===== src/rtl/if_fetch_stage.sv =====
// Instruction fetch stage: owns the PC and drives the instruction memory port.
// Fetched words are buffered in a 2-entry queue that decode drains over valid/ready.
module if_fetch_stage #(
    parameter logic [31:0] RESET_PC  = 32'h0000_0000,
    parameter logic [31:0] MEM_BYTES = 32'd32,
    parameter logic [31:0] NOP_INSTR = 32'h0000_0013
) (
    input  logic        clk,
    input  logic        reset,
    output logic [31:0] imem_pc,
    input  logic [31:0] imem_instr,
    input  logic        redirect_valid,
    input  logic [31:0] redirect_pc,
    output logic        out_valid,
    input  logic        out_ready,
    output logic [31:0] out_pc,
    output logic [31:0] out_instr,
    output logic        out_fault
);

    typedef struct packed {
        logic [31:0] pc;
        logic [31:0] instr;
        logic        fault;
    } entry_t;

    localparam logic [31:0] LAST_PC = MEM_BYTES - 32'd4;

    logic [31:0] pc;
    logic        halted;
    logic [1:0]  count;
    entry_t      head;
    entry_t      tail;

    logic        pop;
    logic        fetch_en;
    logic        fault;
    entry_t      fetched;

    assign imem_pc   = pc;
    assign out_valid = (count != 2'd0);
    assign out_pc    = head.pc;
    assign out_instr = head.instr;
    assign out_fault = head.fault;

    // Fetch only looks at the registered count, so a pop never frees a slot for the same cycle.
    always_comb begin
        pop           = out_valid && out_ready && !redirect_valid;
        fetch_en      = (count < 2'd2) && !halted && !redirect_valid;
        fault         = (pc[1:0] != 2'b00) || (pc > LAST_PC);
        fetched.pc    = pc;
        fetched.instr = fault ? NOP_INSTR : imem_instr;
        fetched.fault = fault;
    end

    always_ff @(posedge clk) begin
        if (reset) begin
            pc     <= RESET_PC;
            halted <= 1'b0;
            count  <= 2'd0;
            head   <= '0;
            tail   <= '0;
        end else if (redirect_valid) begin
            pc     <= redirect_pc;
            halted <= 1'b0;
            count  <= 2'd0;
        end else begin
            if (fetch_en) begin
                // A faulting fetch parks the PC and stops fetching until redirect or reset.
                if (fault) begin
                    halted <= 1'b1;
                end else begin
                    pc <= pc + 32'd4;
                end
            end
            case ({fetch_en, pop})
                2'b10: begin
                    if (count == 2'd0) begin
                        head <= fetched;
                    end else begin
                        tail <= fetched;
                    end
                    count <= count + 2'd1;
                end
                2'b01: begin
                    head  <= tail;
                    count <= count - 2'd1;
                end
                // Push and pop together only happen with one entry queued.
                2'b11: begin
                    head <= fetched;
                end
                default: begin
                end
            endcase
        end
    end

endmodule


===== config.mk =====
export PLATFORM = ihp-sg13g2
export DESIGN_NAME = if_fetch_stage
export DESIGN_NICKNAME = d
export VERILOG_FILES = /design/src/rtl/if_fetch_stage.sv
export SDC_FILE = /design/constraint.sdc
export NUM_CORES = 1
export LEC_CHECK = 0
export ABC_AREA = 1
export ABC_CLOCK_PERIOD_IN_PS = 1100
export BUFFER_PORTS_ARGS = -buffer_cell sg13g2_buf_4
export CORE_MARGIN = 24
export CORE_UTILIZATION = 33
export DETAILED_ROUTE_END_ITERATION = 8
export GPL_TIMING_DRIVEN = 0
export PLACE_DENSITY = 0.66
export SLEW_MARGIN = 20
export SYNTH_ARGS = -nofsm -noshare
export SYNTH_HDL_FRONTEND = slang
export SYNTH_SLANG_ARGS = --single-unit

===== constraint.sdc =====
create_clock -name clk -period 1.1 [get_ports clk]
set_input_delay 0.055 -clock clk [delete_from_list [all_inputs] [get_ports clk]]
set_output_delay 0.055 -clock clk [all_outputs]
set_load 0.005 [all_outputs]

* Yosys cells after proc, flatten, opt, wreduce, memory -nomap -nowiden
Cells that the tools add are included.
** Storage, ports and cells
- Input bits :: 68
- Logic and storage cells :: 46
- Register bits :: 165
** Operators by class
- $add $sub $neg :: 3
- Eq/ne operators :: 5
- Muxes and demuxes :: 7
- $lt $le $gt $ge :: 2
- Bitwise operators :: 2
- Reductions and logical operators :: 18
** Operator list (number)
- case mux 65 bit (3 select lines) :: 1
- two-way mux 32 bit :: 4
- two-way mux 65 bit :: 1
- adder 32 x 3 -> 32 bit (second input constant) :: 1
- > comparator 32 x 5 -> 1 bit (second input constant) :: 1
- nonzero test 2 bit :: 4
- AND reduction 3 bit :: 2
- equality test 2 bit (second input constant) :: 2
- logical AND 1 bit :: 4
- inequality test 2 bit (second input constant) :: 2
- case mux 2 bit (2 select lines) :: 1
- AND reduction 2 bit :: 2
- nonzero test 3 bit :: 1
- adder 2 x 1 -> 2 bit (second input constant) :: 1
- equality test 2 x 1 -> 1 bit (second input constant) :: 1
- zero test 1 bit :: 2
- zero test 2 bit :: 1
- < comparator 2 bit (second input constant) :: 1
- NOT 1 bit :: 2
- OR reduction 2 bit :: 1
- subtractor 2 x 1 -> 2 bit (second input constant) :: 1
- logical OR 1 bit :: 1

* Longest topological paths before layout
Gate-level depths: netlist of run 1.
- Depth after elaboration :: 6
- Depth in mapped cells :: 11
- Depth with buffers taken out :: 9

* Least setup slack after synthesis of run 1
OpenSTA, ideal clock, no wires.
- Path type :: reg-to-reg
- Start point :: register count[1]
- End point :: register head (netlist bit out_pc[0])
- Library setup time :: 0.124 ns
- Data required time :: 0.976 ns
- Arrival :: 0.951 ns
- Buffers on the path :: 3
- Cell stages (with the launch flop) :: 9
- Path slack :: 0.025 ns
- Path through :: dfrbpq_1 > nor3_2 > nand2_2 > nor2b_2 > nor2_1 > buf_4 > buf_8 > buf_4 > a21oi_1
** On the way
- Cells in the longest elaborated chain, start to end :: 6
** RTL lines
- from (decl) :: RTL line 31 : logic [1:0] count;
- from (signal assigned) :: RTL line 83 : count <= count + 2'd1;
- from (signal assigned) :: RTL line 87 : count <= count - 2'd1;
- < comparator 2 bit / nonzero test 2 bit (equally long branches) :: RTL line 49, 41
- logical AND 1 bit (on tied branches) (2 in series) :: RTL line 49, 48
- equality test 2 bit / equality test 2 x 1 -> 1 bit (equally long branches) :: RTL line 76 : case ({fetch_en, pop})
- inequality test 2 bit (no line) / nonzero test 3 bit (equally long branches)
- AND reduction 3 bit (no line)
- to (signal assigned) :: RTL line 79 : head <= fetched;
- to (signal assigned) :: RTL line 86 : head <= tail;
- to (signal assigned) :: RTL line 91 : head <= fetched;
- to (decl) :: RTL line 32 : entry_t head;
Several ways; a longest one is shown, not always the timed one.
A chain may end at the register's enable or synchronous reset.

* Worst setup path after layout of run 1
- Start point :: register count[1]
- End point :: register tail[18] in the netlist's numbering
** On the way
- Cells in the longest elaborated chain, start to end :: 5
** RTL lines
- < comparator 2 bit / nonzero test 2 bit (equally long branches) :: RTL line 49, 41
- logical AND 1 bit (on tied branches) (2 in series) :: RTL line 49, 48
- equality test 2 bit :: RTL line 76
- AND reduction 3 bit (no line) (*)
- to (signal assigned) :: RTL line 81 : tail <= fetched;
- to (decl) :: RTL line 33 : entry_t tail;
Mark *: on every way between the ends. The rest lies on a longest branch, timed or not.

==> results.md, run 1 <==
- Total number of yosys warnings: 1
- Combinational share of power: 13.7%
- Highest-delay cell along the critical path: sg13g2_nor3_2
- Core footprint: 43800 um^2
- Global route overflow: 0
- Count of clock tree sinks: 165
- Maximum fanout along the worst path: 8
- Starting DRC count in detailed routing: 610
- Required time at the endpoint of the critical path: 1.34 ns
- LEAKAGE: 1430 nW
- Total wire length: 49000 um
- Ratio of final minimum period to clock period: 126%
- Number of setup violations in the final report: 163
- Critical path class: reg2reg
- RePlAce Congestion: 0.497
- Mapped Avg Cell Area: 15.6 um^2
- Max-Cap Viols: 0
- Clock latency at the later pin of the worst-skew pair: 0.37 ns
- Die outline area: 67000 um^2
- Critical path endpoint category: flip-flop
- Net switching power of the design: 3.31 mW
- Instance area after placement: 18800 um^2
- Effective utilization at floorplan: 33.5%
- Peak supply drop: 21.5 mV
- Placed insts: 1339
- Clock period minus worst slack: 1.39 ns
- Fin. Hold Viols: 0
- Number of levels in the clock H-tree: 5
- Design internal power: 14.3 mW
- Power density cells: 690 nW/um^2
- Setup TNS: -37.22 ns
- Routed Antenna Nets: 0
- Run status: finished, violations left
- Worst path buffer plus inverter count: 5
- First-pass DRT Iterations: 5
- Vias: 8926
- Critical path's most frequent cell: sg13g2_buf_8
- Worst-margin pin slew: 0.270 ns
- Cells after synthesis: 939
- Max Root-Sink Buffers: 3
- RSZ-0062 raised after global routing: yes
- Layout area overhead: 73.5%
- Initial antenna violation count: 0
- Share of the synthesized area in the top cell type: 55.1%
- Critical path cell sequence: buf_8 > nor3_2 > nand2_2 > nor2b_2 > buf_8 > buf_16 > buf_2 > buf_8 > o21ai_1 > nor2_2
- Remaining max-slew budget at the tightest pin: 89.2%
- Placement Rows: 55
- Mean routed wirelength per cell: 32.1 um
- Switching share of total power: 18.8%
- Overall power: 17.6 mW
- Setup WS post-layout: -0.291 ns
- Startpoint types: flip-flop
- Post-layout nets: 1593
- Clock buffer count from CTS: 49
- Post-Layout Cell Count: 1528
- DRC violation count after routing: 0
- Post-DP HPWL: 32900 um
- Cell area after layout: 25500 um^2
- Total inserted antenna cells: 0
- Proportion of layout cells with a drive suffix above 1: 37.2%
- Worst setup timing slack at the placement stage: -0.777 ns
- Average vias per placed instance: 5.84
- Leading post-synthesis cells by cell area: sg13g2_dfrbpq_1, sg13g2_o21ai_1, sg13g2_a21oi_1
- Pin count of the biggest net entering global routing: 17
- CTS tree: done
- F_max: 719 MHz
- Number of max-fanout violations in the final report: 1
- Die Wd: 259 um
- Share of the yosys chip area belonging to registers: 55.1%
- Number of global-route vias before repair: 8847
- Min-delay worst type: in2reg
- Total global routing track utilization: 9.10%
- I/O pin total: 166
- Final Util: 58.1%
- Worst Skew: 0.0104 ns
- Die Y: 259 um
- Post-synthesis cell area: 14700 um^2
- CP top delay family: simple AND/OR/NAND/NOR gates
- Well-tap cell count: 0
- Worst stage delay on the critical path: 0.20 ns
- Smallest hold slack: 0.0355 ns
- Max-slew violation count: 0
- Root cell of the clock tree: sg13g2_buf_8
- Most area-hungry cell type in the Yosys netlist: sg13g2_dfrbpq_1
- Relative contribution of the clock network to total power: 36.4%
- Netlist cell types: 24
- Arrival time of data at the critical path endpoint: 1.63 ns
- Yosys reg bits: 165
- Global-route wire length before repair: 68100 um
- Relative contribution of sequential cells to total power: 49.9%
- Clock transition time at the flip-flop clock pins of the worst setup and hold paths: 0.03 ns
- Violated checks: fanout limit, setup timing
- Number of buffers inserted by port buffering: 164
-- power by group through the flow --
stage          registers (mW)  logic [mW]  clock network, mW
2_1_floorplan            8.77       0.695                  0
3_3_place_gp             8.81        1.42                  0
3_5_place_dp             8.82        1.50                  0
4_1_cts                  8.76        2.21               6.40
5_1_grt                  8.79        2.58               6.67
6_report                 8.77        2.41               6.39
-- sequential cells by signal, summed over array words and instances, names as in the netlist --
name / count
imem_pc: 32
count: 2
tail: 65
halted: 1
out_fault: 1
out_pc: 32
out_instr: 32
-- layout make-up --
type / count / area [um^2]
fillers: 2138 / 18300
flip-flops and latches: 165 / 8130
repair buffers: 376 / 6440
multi-input cells: 620 / 6160
plain buffers: 102 / 1690
clock buffers: 49 / 1500
tie cells: 165 / 1200
inverters: 46 / 312
clock inverters: 5 / 27.2
-- per-layer routing --
metal | GRT usage [%] | wire length, um | vias to the layer above | part of all wire [%]
Metal2 | 23.3 | 25300 | 4167 | 52
Metal4 | 0.666 | 3800 | 13 | 7.8
Metal3 | 13.5 | 19800 | 470 | 40
Metal1 | - | - | 4276 | -
Metal5 | 0 | 48 | - | 0.098
-- placed cells by master, fill, tap and decap left out, types with 37 or more instances in the layout --
cell                  synthesis  routed
sg13g2_inv_1                 41      43
sg13g2_nor2_1                89      52
sg13g2_buf_1                 61     124
sg13g2_o21ai_1              170     170
sg13g2_a21oi_1              168      68
sg13g2_buf_4                 21     171
sg13g2_nor2_2                 0      37
sg13g2_dfrbpq_1             165     137
sg13g2_buf_16                 0      70
sg13g2_nand2_1              116      86
sg13g2_tiehi                  1     165
sg13g2_a21oi_2                0     100
sg13g2_buf_8                  4      78
sg13g2_dlygate4sd3_1          0      66
-- worst paths after layout --
kind,to,startpoint,depth (start not counted),slack (ns)
setup / recovery,tail[18],count[1],10,-0.29
hold / removal,imem_pc[7],redirect_valid,5,0.04
setup reg to reg,tail[18],count[1],10,-0.29
hold reg to reg,tail[46],tail[46],2,0.29
-- tightest hold or removal path, stage by stage --
cell	delay, ns
sg13g2_buf_4	0.10
sg13g2_a21oi_2	0.05
sg13g2_buf_1	0.07
sg13g2_nor2_1	0.06
sg13g2_nor2_1	0.04
-- cells by family (layout without fill, tap and decap cells) --
family,Yosys count,after routing,share of synthesized area (%)
other,1,165,0.0494
buffers and inverters,153,578,8.92
AOI/OAI and AO/OA,339,339,21.0
DFF,165,165,55.1
xor gates and xnor gates,1,1,0.0989
and+or+nand+nor,280,280,14.9
-- Yosys cell counts (all sizes together) --
library cell	count
a21oi	168
a221oi	1
buf	107
dfrbpq	165
inv	46
nand2	117
nand2b	6
nand3	34
nand4	1
nor2	89
nor2b	31
nor3	2
o21ai	170
tiehi	1
xnor2	1
-- repair_timing --
action,4_1_cts,5_1_grt
hold endpoints to repair,96,0
setup endpoints to repair,163,164
gates resized for setup,359,145
pin swaps,55,63
hold buffers,66,0
setup buffers,77,16
No activity file was read; power rests on OpenSTA's default activity.
==> run 2, diff against run 1 <==
--- a/config.mk
+++ b/config.mk
@@ -8,6 +8,8 @@
 export ABC_AREA = 1
 export ABC_CLOCK_PERIOD_IN_PS = 1100
 export BUFFER_PORTS_ARGS = -buffer_cell sg13g2_buf_4
+export CAP_MARGIN = 20
+export CORE_ASPECT_RATIO = 1.1
 export CORE_MARGIN = 24
 export CORE_UTILIZATION = 33
 export DETAILED_ROUTE_END_ITERATION = 8
==> results.md, run 2 (synthesis results as in run 1) <==
- Mean routed wirelength per cell: 31.3 um (-2.2%)
- Reg2Reg Launch Point: count[1]
- Critical path class: reg2reg
- Number of global-route vias before repair: 8642 (-2.3%)
- Smallest hold slack: 0.0252 ns (-0.0103 ns)
- DRC violation count after routing: 0 (unchanged)
- Proportion of layout cells with a drive suffix above 1: 35.5% (-1.6 points)
- Worst-margin pin slew: 0.301 ns (+0.0306 ns)
- Total length of routed Metal4 wires: 2860 um (-25%)
- Hold path startpoint: redirect_valid
- Number of flip-flops under the largest register name: 65 (unchanged)
- Final Util: 60.2% (+2.1 points)
- Core footprint: 43200 um^2 (-1.3%)
- Ratio of final minimum period to clock period: 136% (+9.4 points)
- Well-tap cell count: 0 (unchanged)
- Clock transition time at the flip-flop clock pins of the worst setup and hold paths: 0.03 ns (about the same)
- Layout area overhead: 77.4%
- Total inserted antenna cells: 0 (unchanged)
- Instance area after placement: 18800 um^2 (unchanged)
- Worst setup timing slack at the placement stage: -0.876 ns (-0.0988 ns)
- Initial antenna violation count: 0 (unchanged)
- Post-layout nets: 1602 (+0.56%)
- First-pass DRT Iterations: 5 (unchanged)
- Vias: 8559 (-4.1%)
- Number of buffers inserted by port buffering: 164 (unchanged)
- Die outline area: 67100 um^2 (about the same)
- Combined area of the multi-input logic cells: 6010 um^2 (-2.5%)
- Fin. Hold Viols: 0 (unchanged)
- Worst Skew: 0.0111 ns (+0.000658 ns)
- RSZ-0062 raised after global routing: yes
- Number of cells on the worst reg-to-reg path: 12 (+2)
- Arrival time of data at the critical path endpoint: 1.73 ns (+0.10 ns)
- Average vias per placed instance: 5.57 (-4.7%)
- Number of setup violations in the final report: 164 (+0.61%)
- Worst stage delay on the critical path: 0.20 ns (about the same)
- Setup WS post-layout: -0.395 ns (-0.104 ns)
- Count of clock tree sinks: 165 (unchanged)
- CTS tree: done
- LEAKAGE: 1390 nW (-3.3%)
- Cell area after layout: 26000 um^2 (+2.2%)
- Clock buffer count from CTS: 49 (unchanged)
- Global-route wire length before repair: 67300 um (-1.2%)
- Max Root-Sink Buffers: 3 (unchanged)
- Run status: finished, violations left
- Hold path depth: 6 (+1)
- Beginning of the critical path: count[1]
- Critical path cell sequence: nand2b_1 > buf_8 > buf_2 > buf_8 > nor2b_2 > nor2_2 > buf_8 > buf_16 > buf_16 > buf_8 > o21ai_1 > a21oi_2
- Required time at the endpoint of the critical path: 1.34 ns (about the same)
- Critical path endpoint category: flip-flop
- Clock latency at the later pin of the worst-skew pair: 0.38 ns (about the same)
- Violated checks: fanout limit, setup timing
- Number of levels in the clock H-tree: 5 (unchanged)
- Highest-delay cell along the critical path: sg13g2_dfrbpq_2
- Commonest cells after routing, fill and taps aside: sg13g2_buf_4, sg13g2_o21ai_1, sg13g2_tiehi, sg13g2_dfrbpq_1, sg13g2_buf_1
- FF+latch area: 8130 um^2 (about the same)
- I/O pin total: 166 (unchanged)
- Remaining max-slew budget at the tightest pin: 88.0% (-1.2 points)
- Metal3 wire len: 20300 um (+2.4%)
- Global route overflow: 0 (unchanged)
- Root cell of the clock tree: sg13g2_buf_8
- Effective utilization at floorplan: 34.0% (+0.45 points)
- Startpoint types: flip-flop
- RePlAce Congestion: 0.544 (+9.4%)
- Largest register by flop count: tail
- Total global routing track utilization: 8.98% (-0.12 points)
- Min-delay worst type: in2reg
- Power density cells: 678 nW/um^2 (-1.7%)
- Maximum fanout along the worst path: 8 (unchanged)
- Starting DRC count in detailed routing: 677 (+11%)
- Die Wd: 249 um (-3.8%)
- Post-DP HPWL: 33600 um (+2.1%)
- Max-Cap Viols: 0 (unchanged)
- Max-slew violation count: 0 (unchanged)
- Total wire length: 48200 um (-1.6%)
- Routed Antenna Nets: 0 (unchanged)
- Placement Rows: 57 (+3.6%)
- Clock period minus worst slack: 1.50 ns (+0.104 ns)
- F_max: 669 MHz (-6.9%)
- Peak supply drop: 10.6 mV (-51%)
- Overall power: 17.6 mW (+0.46%)
- # fillers: 2052 (-4.0%)
- Die Y: 269 um (+4.0%)
- Top layer used by detailed routing: Metal5
- Pin count of the biggest net entering global routing: 17 (unchanged)
- Most frequent standard cell in the layout excluding fill and tap cells: sg13g2_buf_4
- Length of routed wiring on Metal2: 25000 um (-1.3%)
- Number of max-fanout violations in the final report: 1 (unchanged)
- Critical path's most frequent cell: sg13g2_buf_8
## run 2: cell count changes in the layout (fill, tap and decap cells not counted), sizes merged
cell,change
buf,+9
## run 2: worst paths after layout
path | to | slack (ns)
setup reg to reg | out_instr[31] | -0.40
setup / recovery | out_instr[31] | -0.40
hold reg to reg | tail[45] | 0.29
hold / removal | imem_pc[2] | 0.03
## run 2: critical path, delay by kind of cell, from the launching register on
kind                   cells  cell delay (ns)
AOI/OAI and AO/OA          2             0.20
buffers and inverters      7             0.63
DFF                        1             0.20
and+or+nand+nor            3             0.33
## run 2: layer usage
metal / vias up / track usage (%)
Metal3: 326 / 14.3
Metal4: 3 / 0.301
Metal2: 3944 / 22.2
Metal5: - / 0
Metal1: 4286 / -
## run 2: power breakdown
group,switching [mW],internal [mW],total (mW)
registers,0.167,8.61,8.77
logic,1.07,1.41,2.48
clock network,2.06,4.33,6.39
total,3.30,14.3,17.6
## run 2: area by class of cell
cell class	count	share of cell area, %
buffer	95	5.83
clock buffer	49	5.78
clock inverter	5	0.105
inverter	46	1.28
multi-input combinational	620	23.1
sequential	165	31.2
tie	165	4.60
timing repair buffer	392	28.1
## run 2: what timing repair did
item                                    in CTS  in global routing
hold buffers                                66                  0
hold endpoints to repair                    96                  0
setup buffers                               62                 37
endpoints found under the setup margin     163                164
pin swaps                                   71                 89
resized for setup                          338                178
## run 2: metrics by stage
| step | setup TNS (ns) | std cells |
|---|---|---|
| after floorplan | 0 | 1103 |
| after global placement | -42.87 | 1267 |
| after detailed placement | -94.08 | 1339 |
| after CTS | -27.25 | 1517 |
| after global routing | -53.26 | 1537 |
| final | -43.70 | 1537 |
==> run 3, diff against run 2 <==
--- a/config.mk
+++ b/config.mk
@@ -13,8 +13,7 @@
 export CORE_MARGIN = 24
 export CORE_UTILIZATION = 33
 export DETAILED_ROUTE_END_ITERATION = 8
-export GPL_TIMING_DRIVEN = 0
-export PLACE_DENSITY = 0.66
+export PLACE_DENSITY = 0.64
 export SLEW_MARGIN = 20
 export SYNTH_ARGS = -nofsm -noshare
 export SYNTH_HDL_FRONTEND = slang
==> results.md, run 3 (synthesis results as in run 1) <==
- Critical path class: reg2reg
- Mean routed wirelength per cell: 25.5 um (-19%)
- Setup WS post-layout: -0.105 ns (+0.290 ns)
- Worst-margin pin slew: 0.227 ns (-0.0737 ns)
- Number of setup violations in the final report: 144 (-12%)
- Worst path buffer plus inverter count: 3 (-4)
- Fin. Hold Viols: 0 (unchanged)
- Die Y: 269 um (unchanged)
- Placement Rows: 57 (unchanged)
- Critical path endpoint category: flip-flop
- Vias: 7945 (-7.2%)
- Number of flip-flops under the largest register name: 65 (unchanged)
- Total wire length: 38200 um (-21%)
- Starting DRC count in detailed routing: 343 (-49%)
- Die outline area: 67100 um^2 (unchanged)
- Startpoint types: flip-flop
- Clock period minus worst slack: 1.20 ns (-0.290 ns)
- Instance area after placement: 19300 um^2 (+3.0%)
- Pin count of the biggest net entering global routing: 17 (unchanged)
- Cell area after layout: 24700 um^2 (-5.2%)
- Post-DP HPWL: 28300 um (-16%)
- Violated checks: fanout limit, setup timing
- Number of levels in the clock H-tree: 5 (unchanged)
- Required time at the endpoint of the critical path: 1.34 ns (about the same)
- Root cell of the clock tree: sg13g2_buf_8
- Reg2Reg Launch Point: imem_pc[9]
- Number of max-fanout violations in the final report: 1 (unchanged)
- LEAKAGE: 1430 nW (+2.9%)
- I/O pin total: 166 (unchanged)
- Max Root-Sink Buffers: 3 (unchanged)
- Worst stage delay on the critical path: 0.18 ns (-0.02 ns)
- Initial antenna violation count: 0 (unchanged)
- Highest-delay cell along the critical path: sg13g2_dfrbpq_2
- Arrival time of data at the critical path endpoint: 1.45 ns (-0.28 ns)
- Proportion of layout cells with a drive suffix above 1: 32.3% (-3.2 points)
- Largest register by flop count: tail
- RSZ-0062 raised after global routing: yes
- Average vias per placed instance: 5.30 (-4.8%)
- Run status: finished, violations left
- Worst setup timing slack at the placement stage: -0.202 ns (+0.674 ns)
- Number of buffers inserted by port buffering: 165 (+0.61%)
- Hold path startpoint: redirect_valid
- Setup TNS: -7.94 ns (+35.76 ns)
- Maximum fanout along the worst path: 6 (-2)
- Global route overflow: 0 (unchanged)
- Post-layout nets: 1563 (-2.4%)
- Max-slew violation count: 0 (unchanged)
- Die Wd: 249 um (unchanged)
- Number of global-route vias before repair: 8224 (-4.8%)
- Ratio of final minimum period to clock period: 110% (-26 points)
- Most frequent standard cell in the layout excluding fill and tap cells: sg13g2_buf_4
- Peak supply drop: 45.1 mV (+320%)
- Remaining max-slew budget at the tightest pin: 90.9% (+2.9 points)
- Final Util: 57.1% (-3.1 points)
- Well-tap cell count: 0 (unchanged)
- F_max: 830 MHz (+24%)
- CP top delay family: simple AND/OR/NAND/NOR gates
- Total inserted antenna cells: 0 (unchanged)
- Worst Skew: 0.0147 ns (+0.00362 ns)
- RePlAce Congestion: 0.545 (+0.11%)
- Max-Cap Viols: 0 (unchanged)
- # fillers: 2207 (+7.6%)
- Clock buffer count from CTS: 49 (unchanged)
- Count of clock tree sinks: 165 (unchanged)
- Core footprint: 43200 um^2 (unchanged)
- Total global routing track utilization: 7.28% (-1.7 points)
- Effective utilization at floorplan: 34.0% (unchanged)
- Min-delay worst type: in2reg
- Beginning of the critical path: imem_pc[9]
- Clock transition time at the flip-flop clock pins of the worst setup and hold paths: 0.03 ns (about the same)
- Critical path cell sequence: nor2_2 > nand2b_1 > nor2_2 > nand2_2 > nor2_2 > buf_8 > nand2_2 > buf_8 > buf_8 > nand3_1 > a21oi_2
- Global-route wire length before repair: 56100 um (-17%)
- Power density cells: 697 nW/um^2 (+2.9%)
- Layout area overhead: 68.1%
- Clock latency at the later pin of the worst-skew pair: 0.38 ns (about the same)
- First-pass DRT Iterations: 5 (unchanged)
- DRC violation count after routing: 0 (unchanged)
- CTS tree: done
- Routed Antenna Nets: 0 (unchanged)
- Commonest cells after routing, fill and taps aside: sg13g2_buf_4, sg13g2_o21ai_1, sg13g2_tiehi, sg13g2_dfrbpq_1, sg13g2_a21oi_1
[run 3: path summary, 6_finish.rpt]
check             slack, ns     endpoint  cells past startpoint
hold / removal         0.09   imem_pc[2]                      6
hold reg to reg        0.29     tail[41]                      2
setup reg to reg      -0.10  imem_pc[18]                     11
setup / recovery      -0.10  imem_pc[18]                     11
[run 3: per-layer routing]
layer   track usage, %  up-vias  wire, um
Metal5               0        -         0
Metal4           0.148        0       977
Metal3            12.2      146     17200
Metal2            17.2     3599     20000
Metal1               -     4200         -
[run 3: where the power goes]
group / switching (mW) / internal, mW
Combinational: 0.903 / 1.23
Sequential: 0.146 / 8.59
Clock: 2.00 / 4.33
[run 3: layout make-up]
| cell class | instances | area, um^2 | area share [%] |
|---|---|---|---|
| multi-input cells | 620 | 5860 | 23.8 |
| clock buffers | 49 | 1500 | 6.10 |
| repair buffers | 448 | 7680 | 31.1 |
| clock inverters | 5 | 27.2 | 0.110 |
| inverters | 46 | 316 | 1.28 |
| flip-flops and latches | 165 | 8090 | 32.8 |
| tie cells | 165 | 1200 | 4.85 |
[run 3: worst register-to-register path: stages, from the launching register on]
cell and delay (ns):
sg13g2_dfrbpq_2 0.18, sg13g2_nor2_2 0.05, sg13g2_nand2b_1 0.11, sg13g2_nor2_2 0.09
sg13g2_nand2_2 0.06, sg13g2_nor2_2 0.07, sg13g2_buf_8 0.11, sg13g2_nand2_2 0.10
sg13g2_buf_8 0.12, sg13g2_buf_8 0.08, sg13g2_nand3_1 0.04, sg13g2_a21oi_2 0.07
[run 3: stage by stage]
step / std cells / power, mW / hold slack [ns]
2_1_floorplan: 1103 / 9.46 / 0.161
3_3_place_gp: 1340 / 10.3 / 0.232
3_5_place_dp: 1340 / 10.4 / 0.236
4_1_cts: 1469 / 17.0 / 0.00510
5_1_grt: 1498 / 17.8 / 0.116
6_report: 1498 / 17.2 / 0.0932
[run 3: repair_timing]
| action | CTS | global route |
|---|---|---|
| hold buffers | 65 | 1 |
| setup buffers | 10 | 31 |
| endpoints found under the hold margin | 99 | 3 |
| resized for setup | 97 | 200 |
| endpoints found under the setup margin | 158 | 161 |
| pin swaps | 6 | 86 |
